`config.mk`:
```
export PLATFORM = ihp-sg13g2
export DESIGN_NAME = mipi_rx_frame_decoder
export DESIGN_NICKNAME = d
export VERILOG_FILES = /design/src/rtl/mipi_rx_pkg.sv /design/src/rtl/mipi_rx_line_buf.sv /design/src/rtl/mipi_rx_frame_decoder.sv
export SDC_FILE = /design/constraint.sdc
export NUM_CORES = 1
export LEC_CHECK = 0
export ABC_AREA = 1
export BUFFER_PORTS_ARGS = -buffer_cell sg13g2_buf_4
export CORE_MARGIN = 20
export CORE_UTILIZATION = 56
export CTS_CLUSTER_DIAMETER = 30
export DETAILED_ROUTE_END_ITERATION = 8
export PLACE_DENSITY = 0.83
export SKIP_LAST_GASP = 1
export SYNTH_ARGS = -nofsm -noshare
export SYNTH_HDL_FRONTEND = slang
export SYNTH_HIERARCHICAL = 1
export SYNTH_SLANG_ARGS = --single-unit
```
`constraint.sdc`:
```
create_clock -name rx_pixel_clk -period 2.58 [get_ports rx_pixel_clk]
set_clock_uncertainty 0.1 [all_clocks]
set_input_delay 0.129 -clock rx_pixel_clk [delete_from_list [all_inputs] [get_ports rx_pixel_clk]]
set_output_delay 0.129 -clock rx_pixel_clk [all_outputs]
set_load 0.05 [all_outputs]
```
`src/rtl/mipi_rx_pkg.sv`:
```
// mipi_rx_pkg: shared FSM state and CSI-2 data-type codes for the MIPI RX frame decoder
package mipi_rx_pkg;
  typedef enum logic [1:0] {IDLE, FRAME, LINE} state_t;
  localparam logic [5:0] DT_RAW8     = 6'h2A;
  localparam logic [5:0] DT_RAW10    = 6'h2B;
  localparam logic [5:0] DT_RGB888   = 6'h24;
  localparam logic [5:0] DT_YUV422_8 = 6'h1E;
endpackage

```
`src/rtl/mipi_rx_line_buf.sv`:
```
// mipi_rx_line_buf: one-beat hold stage that tags the last beat of each line with EOL
module mipi_rx_line_buf #(
  parameter int DATA_W = 64,
  parameter int CNT_W  = 4
) (
  input  logic              clk,
  input  logic              rst_n,
  input  logic              start,
  input  logic              in_valid,
  input  logic              close,
  input  logic [DATA_W-1:0] in_data,
  input  logic [CNT_W-1:0]  in_cnt,
  output logic [DATA_W-1:0] out_data,
  output logic [CNT_W-1:0]  out_cnt,
  output logic              out_valid,
  output logic              out_sof,
  output logic              out_eol
);
  logic              h_v, h_eol, first, emit;
  logic [DATA_W-1:0] h_d;
  logic [CNT_W-1:0]  h_c;
  // a beat arriving together with close stays held one more cycle and leaves with EOL
  assign emit = h_v & (in_valid | close | h_eol);
  always_ff @(posedge clk or negedge rst_n)
    if (!rst_n) begin
      out_data  <= '0;
      out_cnt   <= '0;
      out_valid <= 1'b0;
      out_sof   <= 1'b0;
      out_eol   <= 1'b0;
      h_v       <= 1'b0;
      h_eol     <= 1'b0;
      h_d       <= '0;
      h_c       <= '0;
      first     <= 1'b0;
    end else begin
      out_valid <= emit;
      out_sof   <= emit & first;
      out_eol   <= emit & (h_eol | (close & ~in_valid));
      if (emit) begin
        out_data <= h_d;
        out_cnt  <= h_c;
      end
      first <= start | (first & ~emit);
      h_v   <= in_valid | (h_v & ~emit);
      h_eol <= in_valid & close;
      if (in_valid) begin
        h_d <= in_data;
        h_c <= in_cnt;
      end
    end
endmodule

```
`src/rtl/mipi_rx_frame_decoder.sv`:
```
// mipi_rx_frame_decoder: filters MIPI RX beats by VC/type, frames them with SOF/EOL
// and measures per-frame resolution and framing errors
module mipi_rx_frame_decoder
  import mipi_rx_pkg::*;
#(
  parameter int DATA_W = 64,
  parameter int CNT_W  = 4,
  parameter int MEAS_W = 16
) (
  input  logic              rx_pixel_clk,
  input  logic              rst_n,
  input  logic [DATA_W-1:0] mipi_rx_DATA,
  input  logic              mipi_rx_VALID,
  input  logic [CNT_W-1:0]  mipi_rx_CNT,
  input  logic [3:0]        mipi_rx_HSYNC,
  input  logic [3:0]        mipi_rx_VSYNC,
  input  logic [1:0]        mipi_rx_VC,
  input  logic [5:0]        mipi_rx_TYPE,
  input  logic [1:0]        cfg_vc,
  input  logic [5:0]        cfg_type,
  input  logic              err_clr,
  output logic [DATA_W-1:0] pix_data,
  output logic [CNT_W-1:0]  pix_cnt,
  output logic              pix_valid,
  output logic              pix_sof,
  output logic              pix_eol,
  output logic [MEAS_W-1:0] meas_hres,
  output logic [MEAS_W-1:0] meas_vres,
  output logic              meas_valid,
  output logic [MEAS_W-1:0] frame_count,
  output logic              err_hres,
  output logic              err_trunc,
  output logic              err_type
);
  state_t            state, state_nx;
  logic [1:0]        cfg_vc_q;
  logic [5:0]        cfg_type_q;
  logic              vs, hs, vs_q, hs_q, vs_rise, vs_fall, hs_rise, hs_fall;
  logic              sel, accept, type_bad, frame_end, trunc, line_close, ref_v;
  logic [MEAS_W-1:0] pix_acc, pix_nx, line_cnt, hres_ref, last_hres;
  logic [MEAS_W:0]   pix_sum;
  assign vs         = mipi_rx_VSYNC[cfg_vc_q];
  assign hs         = mipi_rx_HSYNC[cfg_vc_q];
  assign vs_rise    = vs & ~vs_q;
  assign vs_fall    = ~vs & vs_q;
  assign hs_rise    = hs & ~hs_q;
  assign hs_fall    = ~hs & hs_q;
  assign sel        = mipi_rx_VALID & (mipi_rx_VC == cfg_vc_q);
  assign accept     = sel & (mipi_rx_TYPE == cfg_type_q) & (state == LINE);
  assign type_bad   = sel & (mipi_rx_TYPE != cfg_type_q);
  assign frame_end  = (state != IDLE) & (vs_rise | vs_fall);
  assign trunc      = frame_end & (state == LINE);
  assign line_close = (state == LINE) & hs_fall & ~frame_end;
  assign pix_sum    = {1'b0, pix_acc} + (MEAS_W+1)'(mipi_rx_CNT);
  // the beat accepted on the closing cycle still belongs to the line being closed
  assign pix_nx     = accept ? (pix_sum[MEAS_W] ? '1 : pix_sum[MEAS_W-1:0]) : pix_acc;
  always_comb begin
    state_nx = state;
    state_nx = (vs_fall && state != IDLE) ? IDLE :
               vs_rise                    ? FRAME :
               (state == FRAME && hs_rise) ? LINE :
               line_close                 ? FRAME : state;
  end
  always_ff @(posedge rx_pixel_clk or negedge rst_n)
    if (!rst_n) state <= IDLE;
    else        state <= state_nx;
  always_ff @(posedge rx_pixel_clk or negedge rst_n)
    if (!rst_n) begin
      cfg_vc_q    <= '0;
      cfg_type_q  <= '0;
      vs_q        <= 1'b0;
      hs_q        <= 1'b0;
      pix_acc     <= '0;
      line_cnt    <= '0;
      hres_ref    <= '0;
      last_hres   <= '0;
      ref_v       <= 1'b0;
      meas_hres   <= '0;
      meas_vres   <= '0;
      meas_valid  <= 1'b0;
      frame_count <= '0;
      err_hres    <= 1'b0;
      err_trunc   <= 1'b0;
      err_type    <= 1'b0;
    end else begin
      vs_q <= vs;
      hs_q <= hs;
      if (state == IDLE) begin
        cfg_vc_q   <= cfg_vc;
        cfg_type_q <= cfg_type;
      end
      pix_acc <= (state == FRAME && hs_rise) ? '0 : pix_nx;
      meas_valid <= frame_end;
      if (frame_end) begin
        meas_hres   <= last_hres;
        meas_vres   <= line_cnt;
        frame_count <= frame_count + 1'b1;
      end
      if (vs_rise) begin
        line_cnt  <= '0;
        ref_v     <= 1'b0;
        hres_ref  <= '0;
        last_hres <= '0;
      end else if (line_close) begin
        line_cnt  <= (&line_cnt) ? line_cnt : line_cnt + 1'b1;
        last_hres <= pix_nx;
        ref_v     <= 1'b1;
        if (!ref_v) hres_ref <= pix_nx;
      end
      err_hres  <= (line_close & ref_v & (pix_nx != hres_ref)) | (err_hres & ~err_clr);
      err_trunc <= trunc | (err_trunc & ~err_clr);
      err_type  <= type_bad | (err_type & ~err_clr);
    end
  mipi_rx_line_buf #(.DATA_W(DATA_W), .CNT_W(CNT_W)) u_line_buf (
    .clk      (rx_pixel_clk),
    .rst_n    (rst_n),
    .start    (vs_rise),
    .in_valid (accept),
    .close    ((state == LINE) & (hs_fall | frame_end)),
    .in_data  (mipi_rx_DATA),
    .in_cnt   (mipi_rx_CNT),
    .out_data (pix_data),
    .out_cnt  (pix_cnt),
    .out_valid(pix_valid),
    .out_sof  (pix_sof),
    .out_eol  (pix_eol)
  );
endmodule

```
==> results of run 1 <==
==> state kept, by name (all words and copies together) (netlist names), 2 cells and up <==
name and cells:
pix_acc 16, last_hres 16, cfg_type_q 6, u_line_buf/h_d 64, hres_ref 16, cfg_vc_q 2, u_line_buf/h_c 4, line_cnt 16
meas_vres 16, state 2, meas_hres 16, frame_count 16, u_line_buf/out_data 64, u_line_buf/out_cnt 4
==> cells by family (layout without fill, tap and decap cells) <==
logic type	after synthesis	count (layout)	share of synthesized area (%)
AOI/OAI and AO/OA	126	126	5.40
buffers and inverters	147	658	6.23
xor gates and xnor gates	31	31	2.06
muxes	74	74	6.14
and+or+nand+nor	497	497	19.4
DFF	271	271	60.7
==> final cells by class <==
cell class | instances | area [um^2]
clock buffers | 108 | 4700
clock inverters | 34 | 247
fillers | 1100 | 6620
inverters | 92 | 519
multi-input cells | 728 | 7230
flip-flops and latches | 271 | 13300
repair buffers | 424 | 5440
==> timing repair <==
item,4_1_cts,5_1_grt
hold endpoints to repair,81,0
setup endpoints to repair,0,30
hold buffers,84,0
resized for setup,0,3
==> through the flow <==
stage | power (mW) | util [%] | setup TNS [ps]
after floorplan | 7.02 | - | 0
after global routing | 15.9 | 82.6 | -19.4
after CTS | 15.5 | 82.6 | 0
after detailed placement | 7.52 | 66.0 | 0
after global placement | 7.47 | 66.0 | 0
final | 15.6 | 82.6 | 0
==> power groups by stage <==
stage / clock, mW / sequential, mW / combinational, mW
6_report: 7.92 / 6.15 / 1.51
5_1_grt: 8.12 / 6.17 / 1.64
4_1_cts: 7.88 / 6.15 / 1.48
3_5_place_dp: 0 / 6.19 / 1.33
3_3_place_gp: 0 / 6.18 / 1.30
2_1_floorplan: 0 / 6.28 / 0.743
==> cell usage after synthesis, types with 4 or more instances <==
| master | instances | area share, % |
|---|---|---|
| sg13g2_dfrbpq_1 | 271 | 61 |
| sg13g2_nor2_2 | 4 | 0.20 |
| sg13g2_and2_1 | 6 | 0.25 |
| sg13g2_o21ai_1 | 80 | 3.3 |
| sg13g2_nor3_1 | 12 | 0.50 |
| sg13g2_inv_1 | 87 | 2.2 |
| sg13g2_nand2b_1 | 8 | 0.33 |
| sg13g2_buf_4 | 5 | 0.33 |
| sg13g2_buf_16 | 9 | 1.9 |
| sg13g2_xor2_1 | 9 | 0.60 |
| sg13g2_nor2b_1 | 9 | 0.37 |
| sg13g2_nand4_1 | 8 | 0.40 |
| sg13g2_nand3_1 | 96 | 4.0 |
| sg13g2_buf_2 | 9 | 0.37 |
| sg13g2_nor2_1 | 39 | 1.3 |
| sg13g2_nand2_1 | 223 | 7.4 |
| sg13g2_xnor2_1 | 22 | 1.5 |
| sg13g2_mux2_1 | 74 | 6.1 |
| sg13g2_a221oi_1 | 6 | 0.40 |
| sg13g2_buf_1 | 29 | 0.96 |
| sg13g2_a21oi_1 | 38 | 1.6 |
| sg13g2_nand2_2 | 82 | 4.1 |
==> path summary, 6_finish.rpt <==
| kind | depth (start not counted) | endpoint | slack, ps |
|---|---|---|---|
| hold reg to reg | 1 | frame_count[15] | 190 |
| setup reg to reg | 14 | u_line_buf/out_data[15] | 160 |
| min in group rx_pixel_clk | 5 | err_type | 40 |
| max in group asynchronous | 5 | u_line_buf/out_data[23] | 1610 |
| hold / removal | 2 | u_line_buf/out_data[59] | 30 |
| setup / recovery | 14 | u_line_buf/out_data[15] | 160 |
==> routing by layer <==
layer	wire, um	part of all wire (%)	global-route usage, %
Metal5	14	0.026	0
Metal4	2880	5.3	0.529
Metal2	30000	56	34.9
Metal3	21100	39	17.1
==> critical path, delay by kind of cell (launching register included) <==
kind	cells	cell delay [ps]
AO/OA/AOI/OAI	2	140
buffers and inverters	5	1130
flip-flops	1	230
AND/OR/NAND/NOR	7	690
==> impl_summary.md, run 1 <==
Status
The flow ran to the end, but the final reports show violations. The final reports fail on fanout limit.

Worst setup path
The critical-path cell with the highest stage delay is sg13g2_dlygate4sd3_1. For this run, the slowest stage of the critical path takes 380 ps. The start point of the critical path is cfg_vc_q[0]. The signal on the critical path passes through buf_1, a21oi_1, o21ai_1, dlygate4sd3_1, nand2_1, nand3_1, nand2_1, nor2_2, nand2_2, buf_1, buf_1, buf_1, nand3_1, nand2_1. Data on the critical path arrives at its endpoint at 2590 ps. The maximum fanout along the worst path is 8. STA classifies the critical path startpoint as a flop.

By instance count, the cell type seen most on the critical path is sg13g2_buf_1. STA puts the critical path data required time at 2750 ps. In this run the critical register-to-register path is launched from cfg_vc_q[0].

The nature of the critical path endpoint is a flop. The classification of the worst setup path is flop to flop.

Routing
The number of DRC markers in iteration 0 is 809. After detailed routing, the number of remaining DRC violations is 0. The overall via count from detail_route is 10400. The wire length per cell after detailed routing is 32.6 um.

The first detailed-routing pass took 5 iterations. The average vias per placed instance is 6.26. The number of nets with antenna violations after routing is 0. The final layout contains routed wiring with a total length of 54000 um.

Die
The floorplan step set the die width to 238 um. The number of top-level pins is 219. The placement row count is 51. The number of tapcells is 0.

After floorplanning, the core was sized to cover 38000 um^2. The effective utilization at floorplan is 57.5%. The height of the die is 238 um.

The full die area is 56400 um^2.

Global route
For this run the aggregate overflow at the end of global routing stands at 0. The initial antenna violation count is 0. Entering global routing, the biggest net connects 17 pins.

The via count of the first global-routing pass is 10400. The overall fraction of global-route tracks in use is 12.6%. The first global-routing pass estimated 81200 um of wire.

Hold path
The worst hold path class is primary input to asynchronous set/reset pin.

Timing
The number of pins exceeding their max-slew limit in the final report is 0. The slew at the pin closest to its max-slew limit is 606 ps. Hold is met by 27.4 ps. Setup repair after global routing could not meet its margin everywhere. The final number of hold-violating endpoints is 0.

Setup violations remaining at the end of the flow were counted as 0. The highest achievable clock rate is 413 MHz. The number of max-fanout violations in the final report is 1.

The final critical-path share of the clock period is 93.9%. The clock period could shrink to 2420 ps. In this run the tightest slew margin relative to its limit is 75.8%. After layout, the worst setup slack is 157 ps.

Synthesis
The distinct cell type count after synthesis is 33. The gate count after technology mapping is 1146. The synthesis warning total is 4. The fraction of the yosys area taken by sequential cells is 60.7%. In this run, synthesis produced a sequential element count of 271. The leading register cell type out of synthesis is sg13g2_dfrbpq_1.

The post-synthesis net count is 1242. The average instance area after synthesis is 19.1 um^2. In this run the cell area of the synthesized design comes to 21900 um^2.

Cells and area
The commonest non-fill, non-tap cell in the layout is sg13g2_dfrbpq_1. The share of layout cells above drive strength 1 is 27.3%. The area growth from synthesis to layout is 43.7%.

The finished cells cover 31400 um^2. The library cells used most frequently in the layout, excluding fill and tap cells, are 271 x sg13g2_dfrbpq_1, 223 x sg13g2_nand2_1, 219 x sg13g2_buf_4. For this run, the number of standard cells in the final layout without fillers is 1657. The antenna cell count is 0. The final net count is 1701.

Placed design
The worst setup slack before clock tree synthesis is 365 ps. The placed instances occupy a cell area of 25100 um^2. The final estimated routing congestion in global placement is 0.533. The count of buffers inserted at the top-level ports is 218. After detailed placement, the design holds a cell count of 1431. The HPWL after detailed placement is 33400 um.

Clocking
Counting the buffers created by CTS gives 88. The clock slew at the register clock pins of the worst setup and hold paths is 20 ps. The clock latency on the worst-skew pair is 390 ps. The number of H-tree levels is 4. After clock tree synthesis, the setup repair step added 0 buffers. In this run the clock root is driven by a sg13g2_buf_8. CTS saw 271 sinks. The maximum count of clock buffers along a single path is 3. The clock tree from TritonCTS is built.

Pwr
The clock network is responsible for 50.8% of the overall power. The power per standard cell area is 496 nW/um^2. Net switching is 20.2% of the power. The net switching power is 3.14 mW.

The highest ir drop seen on vdd is 9.39 mV. Of the total power, registers draw 39.5%. Combinational cells account for 9.7% of the total power. In this run the static leakage power is 792 nW. Cell internal power was estimated by the tool at 12.5 mW.

Job
The tool flagged a number of max-cap violations equal to 0.
Note: power is estimated with default switching activity, not from simulation.
==> run 2: changes to the inputs <==
--- a/config.mk
+++ b/config.mk
@@ -7,8 +7,10 @@
 export LEC_CHECK = 0
 export ABC_AREA = 1
 export BUFFER_PORTS_ARGS = -buffer_cell sg13g2_buf_4
+export CELL_PAD_IN_SITES_DETAIL_PLACEMENT = 1
+export CELL_PAD_IN_SITES_GLOBAL_PLACEMENT = 1
 export CORE_MARGIN = 20
-export CORE_UTILIZATION = 56
+export CORE_UTILIZATION = 46
 export CTS_CLUSTER_DIAMETER = 30
 export DETAILED_ROUTE_END_ITERATION = 8
 export PLACE_DENSITY = 0.83
==> impl_summary.md, run 2 (synthesis results as in run 1) <==
Status
Result of the run: complete, but fails checks (unchanged). Violations in the final reports: fanout limit (unchanged).

Pwr
The power per standard cell area was 497 nW/um^2 (was 496 nW/um^2). The internal power of the cells is 12.4 mW (was 12.5 mW). The static leakage power came to 1050 nW (was 792 nW). The net switching power is 3.23 mW (was 3.14 mW). The total power is 15.6 mW (about the same). The highest ir drop seen on vdd is 7.08 mV (was 9.39 mV). The switching part of the total is 20.6% (was 20.2%).

The part of the total power dissipated in the clock network came to 50.9% (was 50.8%). The proportion of power drawn by combinational gates is 9.8% (was 9.7%). The portion of total power attributed to sequential cells is 39.3% (was 39.5%).

Timing
The post-route worst setup slack came to 227 ps (was 157 ps). The number of pins exceeding their max-slew limit in the final report is 0 (unchanged). Setup repair after global routing missed its margin: false (was true).

The clock period minus worst slack was 2350 ps (was 2420 ps). The highest achievable clock rate was 425 MHz (was 413 MHz). The final setup violation count came to 0 (unchanged). The summed negative setup slack over all endpoints is 0 ps (unchanged). The number of max-fanout violations in the final report is 1 (unchanged). The final critical-path share of the clock period came to 91.2% (was 93.9%). The slew at the pin closest to its max-slew limit is 308 ps (was 606 ps).

The headroom to the max-slew limit is 87.7% (was 75.8%). The final number of hold-violating endpoints came to 0 (unchanged).

Die
The x dimension of the die is 258 um (was 238 um). The effective utilization at floorplan was 47.5% (was 57.5%). The number of tapcells was 0 (unchanged). The number of top-level pins was 219 (unchanged). The placement row count is 56 (was 51). The height of the die is 258 um (was 238 um). The full die area is 66600 um^2 (was 56400 um^2). The area of the core is 46000 um^2 (was 38000 um^2).

Routing
The number of nets with antenna violations after routing is 0 (unchanged). The average vias per placed instance came to 6.14 (was 6.26). The wire length per cell after detailed routing was 36.0 um (was 32.6 um). The number of DRC markers in iteration 0 was 617 (was 809).

The overall via count from detail_route is 10200 (was 10400). The count of TritonRoute iterations in the first routing pass was 5 (unchanged). The number of DRC violations after detailed routing was 0 (unchanged). The routed wire length is 60000 um (was 54000 um).

Cells and area
The total non-filler cell area in the finished layout is 31500 um^2 (was 31400 um^2). The antenna cell count is 0 (unchanged). The share of layout cells above drive strength 1 was 27.0% (was 27.3%). Commonest cells after routing, fill and taps aside: 271 x sg13g2_dfrbpq_1, 223 x sg13g2_nand2_1, 219 x sg13g2_buf_4 (unchanged).

The area growth from synthesis to layout is 43.9% (was 43.7%). The final net count is 1711 (was 1701). The commonest non-fill, non-tap cell in the layout is sg13g2_dfrbpq_1 (unchanged).

The filler cell count is 2589 (was 1100). Registers with the most flip-flops: u_line_buf/h_d (64), u_line_buf/out_data (64) (unchanged).

Hold path
The worst hold path class is primary input to flop (was primary input to asynchronous set/reset pin). The instance count along the most critical hold path is 7.

Placed design
The placed standard-cell area is 25100 um^2 (about the same). The HPWL after detailed placement came to 36400 um (was 33400 um). The final estimated routing congestion in global placement is 0.517 (was 0.533). The count of buffers inserted at the top-level ports came to 218 (unchanged). The worst setup slack before clock tree synthesis was 327 ps (was 365 ps).

Worst setup path
The start point of the critical path is cfg_vc_q[0] (unchanged). The data required time of the critical path is 2760 ps (was 2750 ps). The classification of the worst setup path was flop to flop (unchanged). The count of buffering cells on the critical path with inverters included came to 5 (unchanged). The nature of the critical path endpoint is a flop (unchanged). The cell count of the worst reg-to-reg path was 19 (was 14). The largest incremental delay on the critical path is 230 ps (was 380 ps). Cell chain of the critical path: buf_1, inv_4, nand2_2, nand2_2, nor3_2, nand2_2, a21oi_1, nand4_1, buf_1, buf_1, buf_1, nand2_1, nand2_1, nand2_1, nand2_1, nor2_1, nand3_1, nand2_1, nand2_1 (was buf_1, a21oi_1, o21ai_1, dlygate4sd3_1, nand2_1, nand3_1, nand2_1, nor2_2, nand2_2, buf_1, buf_1, buf_1, nand3_1, nand2_1). The type of element launching the critical path is a flop (unchanged). The end of the worst register-to-register path is err_hres (was u_line_buf/out_data[15]).

The cell family with the largest share of critical-path delay is simple AND/OR/NAND/NOR gates (was buffers and inverters). The capture point of the critical path is err_hres (was u_line_buf/out_data[15]). The worst path arrival time was 2530 ps (was 2590 ps).

The reg-to-reg startpoint is cfg_vc_q[0] (unchanged). The setup slack on the worst flop-to-flop path was 230 ps (was 160 ps). The cell type with the highest occurrence count on the critical path is sg13g2_nand2_1 (was sg13g2_buf_1). The critical-path cell with the highest stage delay is sg13g2_dfrbpq_1 (was sg13g2_dlygate4sd3_1). The maximum fanout along the worst path is 7 (was 8). The instance count on the critical path is 19 (was 14).

Global route
The initial antenna violation count was 0 (unchanged). The largest net degree at the start of global routing is 17 (unchanged). The overflow left after global routing is 0 (unchanged). The via count of the first global-routing pass is 10900 (was 10400). The overall fraction of global-route tracks in use came to 11.9% (was 12.6%).

The global-route wire length before repair was 89300 um (was 81200 um).

Clocking
The root buffer cell is sg13g2_buf_8 (unchanged). The buffer count from post-CTS setup fixing is 0 (unchanged). The number of H-tree levels is 4 (unchanged). The maximum count of clock buffers along a single path is 3 (unchanged).

The clock tree from TritonCTS is built (unchanged). The total CTS buffers is 95 (was 88). The clock slew at the register clock pins of the worst setup and hold paths is 20 ps (about the same). The clock latency on the worst-skew pair is 400 ps (was 390 ps).

The TritonCTS sink count came to 271 (unchanged).

Job
The reported max-cap violation count is 0 (unchanged).
==> run 2: final cells by class <==
type	instances	area (um^2)	area share, %
sequential	271	13300	42.2
multi-input combinational	728	7230	23.0
timing repair buffer	427	5480	17.4
clock buffer	109	4660	14.8
inverter	92	517	1.64
clock inverter	41	292	0.929
==> run 2: per-layer routing <==
| metal | share of wire [%] | vias up | GRT usage, % | wire, um |
|---|---|---|---|---|
| Metal1 | - | 4973 | - | - |
| Metal2 | 57 | 5033 | 32.3 | 34100 |
| Metal3 | 40 | 240 | 16.7 | 24100 |
| Metal4 | 3.0 | 0 | 0.360 | 1780 |
| Metal5 | 0 | - | 0 | 0 |
==> run 2: worst min path at each step <==
stage                     slack, ps        startpoint                  to
after floorplan                 110           err_clr           err_trunc
after global placement          170  u_line_buf/first    u_line_buf/first
after detailed placement        180  u_line_buf/first  u_line_buf/out_sof
after CTS                        90  mipi_rx_HSYNC[0]            state[1]
after global routing            120  mipi_rx_HSYNC[0]            state[1]
final                           100  mipi_rx_HSYNC[0]            state[1]
==> run 2: metrics by stage <==
stage | hold WS [ps] | std cells | utilization [%]
global placement | 173 | 1432 | 54.5
finish | 102 | 1668 | 68.3
detailed placement | 179 | 1432 | 54.5
global route | 122 | 1668 | 68.3
floorplan | 111 | 1146 | -
CTS | 91.0 | 1668 | 68.3
==> run 2: what timing repair did <==
item / 4_1_cts / 5_1_grt
hold buffers: 86 / 0
setup endpoints to repair: 0 / 1
endpoints found under the hold margin: 83 / 0
resized for setup: 0 / 1
==> run 2: worst register-to-register path, stage by stage, from the launching register on <==
cell,delay [ps]
sg13g2_dfrbpq_1,230
sg13g2_buf_1,160
sg13g2_inv_4,40
sg13g2_nand2_2,40
sg13g2_nand2_2,60
sg13g2_nor3_2,120
sg13g2_nand2_2,140
sg13g2_a21oi_1,210
sg13g2_nand4_1,190
sg13g2_buf_1,180
sg13g2_buf_1,160
sg13g2_buf_1,150
sg13g2_nand2_1,80
sg13g2_nand2_1,60
sg13g2_nand2_1,40
sg13g2_nand2_1,50
sg13g2_nor2_1,60
sg13g2_nand3_1,80
sg13g2_nand2_1,40
sg13g2_nand2_1,40
==> run 2: power by group through the flow <==
stage	combinational (mW)	clock, mW	sequential [mW]
after floorplan	0.743	0	6.28
after global placement	1.31	0	6.17
after detailed placement	1.36	0	6.18
after CTS	1.52	7.91	6.15
after global routing	1.67	8.19	6.17
final	1.53	7.96	6.15
==> run 3: changes to the inputs <==
--- a/config.mk
+++ b/config.mk
@@ -13,7 +13,7 @@
 export CORE_UTILIZATION = 46
 export CTS_CLUSTER_DIAMETER = 30
 export DETAILED_ROUTE_END_ITERATION = 8
-export PLACE_DENSITY = 0.83
+export PLACE_DENSITY_LB_ADDON = 0.12
 export SKIP_LAST_GASP = 1
 export SYNTH_ARGS = -nofsm -noshare
 export SYNTH_HDL_FRONTEND = slang
==> impl_summary.md, run 3 (synthesis results as in run 1) <==
Timing
Setup repair after global routing missed its margin: true (was false). The summed negative setup slack over all endpoints is 0 ps (unchanged). The final critical-path share of the clock period is 93.4% (was 91.2%). The number of max-fanout violations in the final report is 1 (unchanged). The final number of hold-violating endpoints is 0 (unchanged). The clock period minus worst slack is 2410 ps (was 2350 ps). The final setup violation count came to 0 (unchanged). The number of pins exceeding their max-slew limit in the final report is 0 (unchanged). The worst hold slack across all endpoints is 142 ps (was 102 ps).

The headroom to the max-slew limit is 88.3% (was 87.7%). The post-route worst setup slack is 171 ps (was 227 ps). The slew at the pin closest to its max-slew limit is 294 ps (was 308 ps). The highest achievable clock rate came to 415 MHz (was 425 MHz).

Worst setup path
The classification of the worst setup path is flop to flop (unchanged). The nature of the critical path endpoint is a flop (unchanged). The critical-path cell with the highest stage delay is sg13g2_dlygate4sd3_1 (was sg13g2_dfrbpq_1).

The cell family with the largest share of critical-path delay is buffers and inverters (was simple AND/OR/NAND/NOR gates). The count of buffering cells on the critical path with inverters included came to 5 (unchanged). The largest incremental delay on the critical path is 400 ps (was 230 ps). Cell chain of the critical path: buf_1, a21oi_1, o21ai_1, dlygate4sd3_1, nand2_1, nand3_1, nand2_1, nor2_2, nand2_2, buf_2, buf_2, buf_1, nand3_1, nand2_1 (was buf_1, inv_4, nand2_2, nand2_2, nor3_2, nand2_2, a21oi_1, nand4_1, buf_1, buf_1, buf_1, nand2_1, nand2_1, nand2_1, nand2_1, nor2_1, nand3_1, nand2_1, nand2_1).

The data required time of the critical path was 2750 ps (was 2760 ps). The worst path arrival time is 2580 ps (was 2530 ps). The type of element launching the critical path is a flop (unchanged). The cell type with the highest occurrence count on the critical path is sg13g2_nand2_1 (unchanged). The maximum fanout along the worst path was 8 (was 7).

Die
The placement row count came to 56 (unchanged). The height of the die is 258 um (unchanged). The number of top-level pins is 219 (unchanged).

The effective utilization at floorplan came to 47.5% (unchanged). The number of tapcells was 0 (unchanged). The x dimension of the die is 258 um (unchanged). The full die area is 66600 um^2 (unchanged). The area of the core is 46000 um^2 (unchanged).

Cells and area
The final net count is 1707 (was 1711). The post-route non-filler standard cell count is 1667 (was 1668). The antenna cell count is 0 (unchanged). The filler cell count came to 2575 (was 2589). The total non-filler cell area in the finished layout is 31700 um^2 (was 31500 um^2). The end-of-flow core utilization came to 68.8% (was 68.3%). The area growth from synthesis to layout is 44.8% (was 43.9%). Commonest cells after routing, fill and taps aside: 271 x sg13g2_dfrbpq_1, 223 x sg13g2_nand2_1, 218 x sg13g2_buf_4 (was 271 x sg13g2_dfrbpq_1, 223 x sg13g2_nand2_1, 219 x sg13g2_buf_4).

The share of layout cells above drive strength 1 is 27.7% (was 27.0%). Registers with the most flip-flops: u_line_buf/h_d (64), u_line_buf/out_data (64) (unchanged). The commonest non-fill, non-tap cell in the layout is sg13g2_dfrbpq_1 (unchanged).

Routing
The count of TritonRoute iterations in the first routing pass is 4 (was 5). The number of DRC violations after detailed routing was 0 (unchanged). The wire length per cell after detailed routing is 33.4 um (was 36.0 um). The average vias per placed instance was 5.98 (was 6.14).

The overall via count from detail_route is 9963 (was 10200). The number of nets with antenna violations after routing is 0 (unchanged). The number of DRC markers in iteration 0 is 499 (was 617). The routed wire length was 55700 um (was 60000 um).

Placed design
The placed standard-cell area was 25100 um^2 (about the same). The placed cell count is 1432 (unchanged). The worst setup slack before clock tree synthesis is 372 ps (was 327 ps). The count of buffers inserted at the top-level ports is 218 (unchanged). The final estimated routing congestion in global placement is 0.507 (was 0.517).

The HPWL after detailed placement is 36000 um (was 36400 um).

Pwr
The highest ir drop seen on vdd is 8.45 mV (was 7.08 mV). The total power is 15.9 mW (was 15.6 mW). The static leakage power is 1050 nW (about the same). The power per standard cell area is 502 nW/um^2 (was 497 nW/um^2).

Clocking
The maximum count of clock buffers along a single path was 3 (unchanged). The total CTS buffers was 91 (was 95). The clock slew at the register clock pins of the worst setup and hold paths is 20 ps (about the same). The clock latency on the worst-skew pair is 400 ps (about the same).

The TritonCTS sink count came to 271 (unchanged). The number of H-tree levels was 4 (unchanged). The clock tree from TritonCTS was built (unchanged). The root buffer cell is sg13g2_buf_8 (unchanged).

Global route
The initial antenna violation count is 0 (unchanged). The global-route wire length before repair is 84400 um (was 89300 um). The overflow left after global routing was 0 (unchanged). The via count of the first global-routing pass is 10700 (was 10900). The largest net degree at the start of global routing is 17 (unchanged).

The overall fraction of global-route tracks in use is 11.1% (was 11.9%).

Status
Result of the run: complete, but fails checks (unchanged). Violations in the final reports: fanout limit (unchanged).

Job
The reported max-cap violation count came to 0 (unchanged).

Hold path
The worst hold path class is primary input to flop (unchanged).
[run 3: changes by cell type in the layout (fill, tap and decap cells not counted), sizes merged]
cell / delta
inv: -7
buf: +6
[run 3: layout make-up]
class / count / area [um^2] / share of cell area, %
sequential: 271 / 13300 / 41.9
multi-input combinational: 728 / 7230 / 22.8
timing repair buffer: 427 / 5510 / 17.4
clock buffer: 115 / 4870 / 15.4
inverter: 92 / 517 / 1.63
clock inverter: 34 / 258 / 0.814
[run 3: final timing paths]
kind / start / end / slack [ps] / depth (start not counted)
setup reg to reg: cfg_vc_q[0] / u_line_buf/out_data[2] / 170 / 14
hold reg to reg: u_line_buf/first / u_line_buf/out_sof / 180 / 1
max in group asynchronous: rst_n / u_line_buf/out_data[11] / 1220 / 6
min in group asynchronous: rst_n / frame_count[4] / 210 / 2
setup / recovery: cfg_vc_q[0] / u_line_buf/out_data[2] / 170 / 14
hold / removal: mipi_rx_HSYNC[0] / pix_acc[9] / 140 / 7
[run 3: timing repair]
action	4_1_cts	5_1_grt
endpoints found under the setup margin	0	20
endpoints found under the hold margin	86	0
hold buffers	86	0
resized for setup	0	4
setup buffers	0	0
[run 3: worst register-to-register path: cells and delay by family (launching register included)]
family	cells	stage delay (ps)
simple gates	7	770
flops	1	220
compound gates	2	150
buf+inv	5	1070
[run 3: per-layer routing]
metal	wire length [um]	vias to the layer above	global-route usage (%)
Metal1	-	4955	-
Metal2	32500	4836	30.6
Metal3	22000	172	15.3
Metal4	1160	0	0.0917
Metal5	0	-	0
[run 3: power breakdown]
part           internal, mW  switching (mW)  total (mW)
clock network          6.07            2.11        8.18
registers              6.03           0.122        6.15
logic                 0.567           0.989        1.56
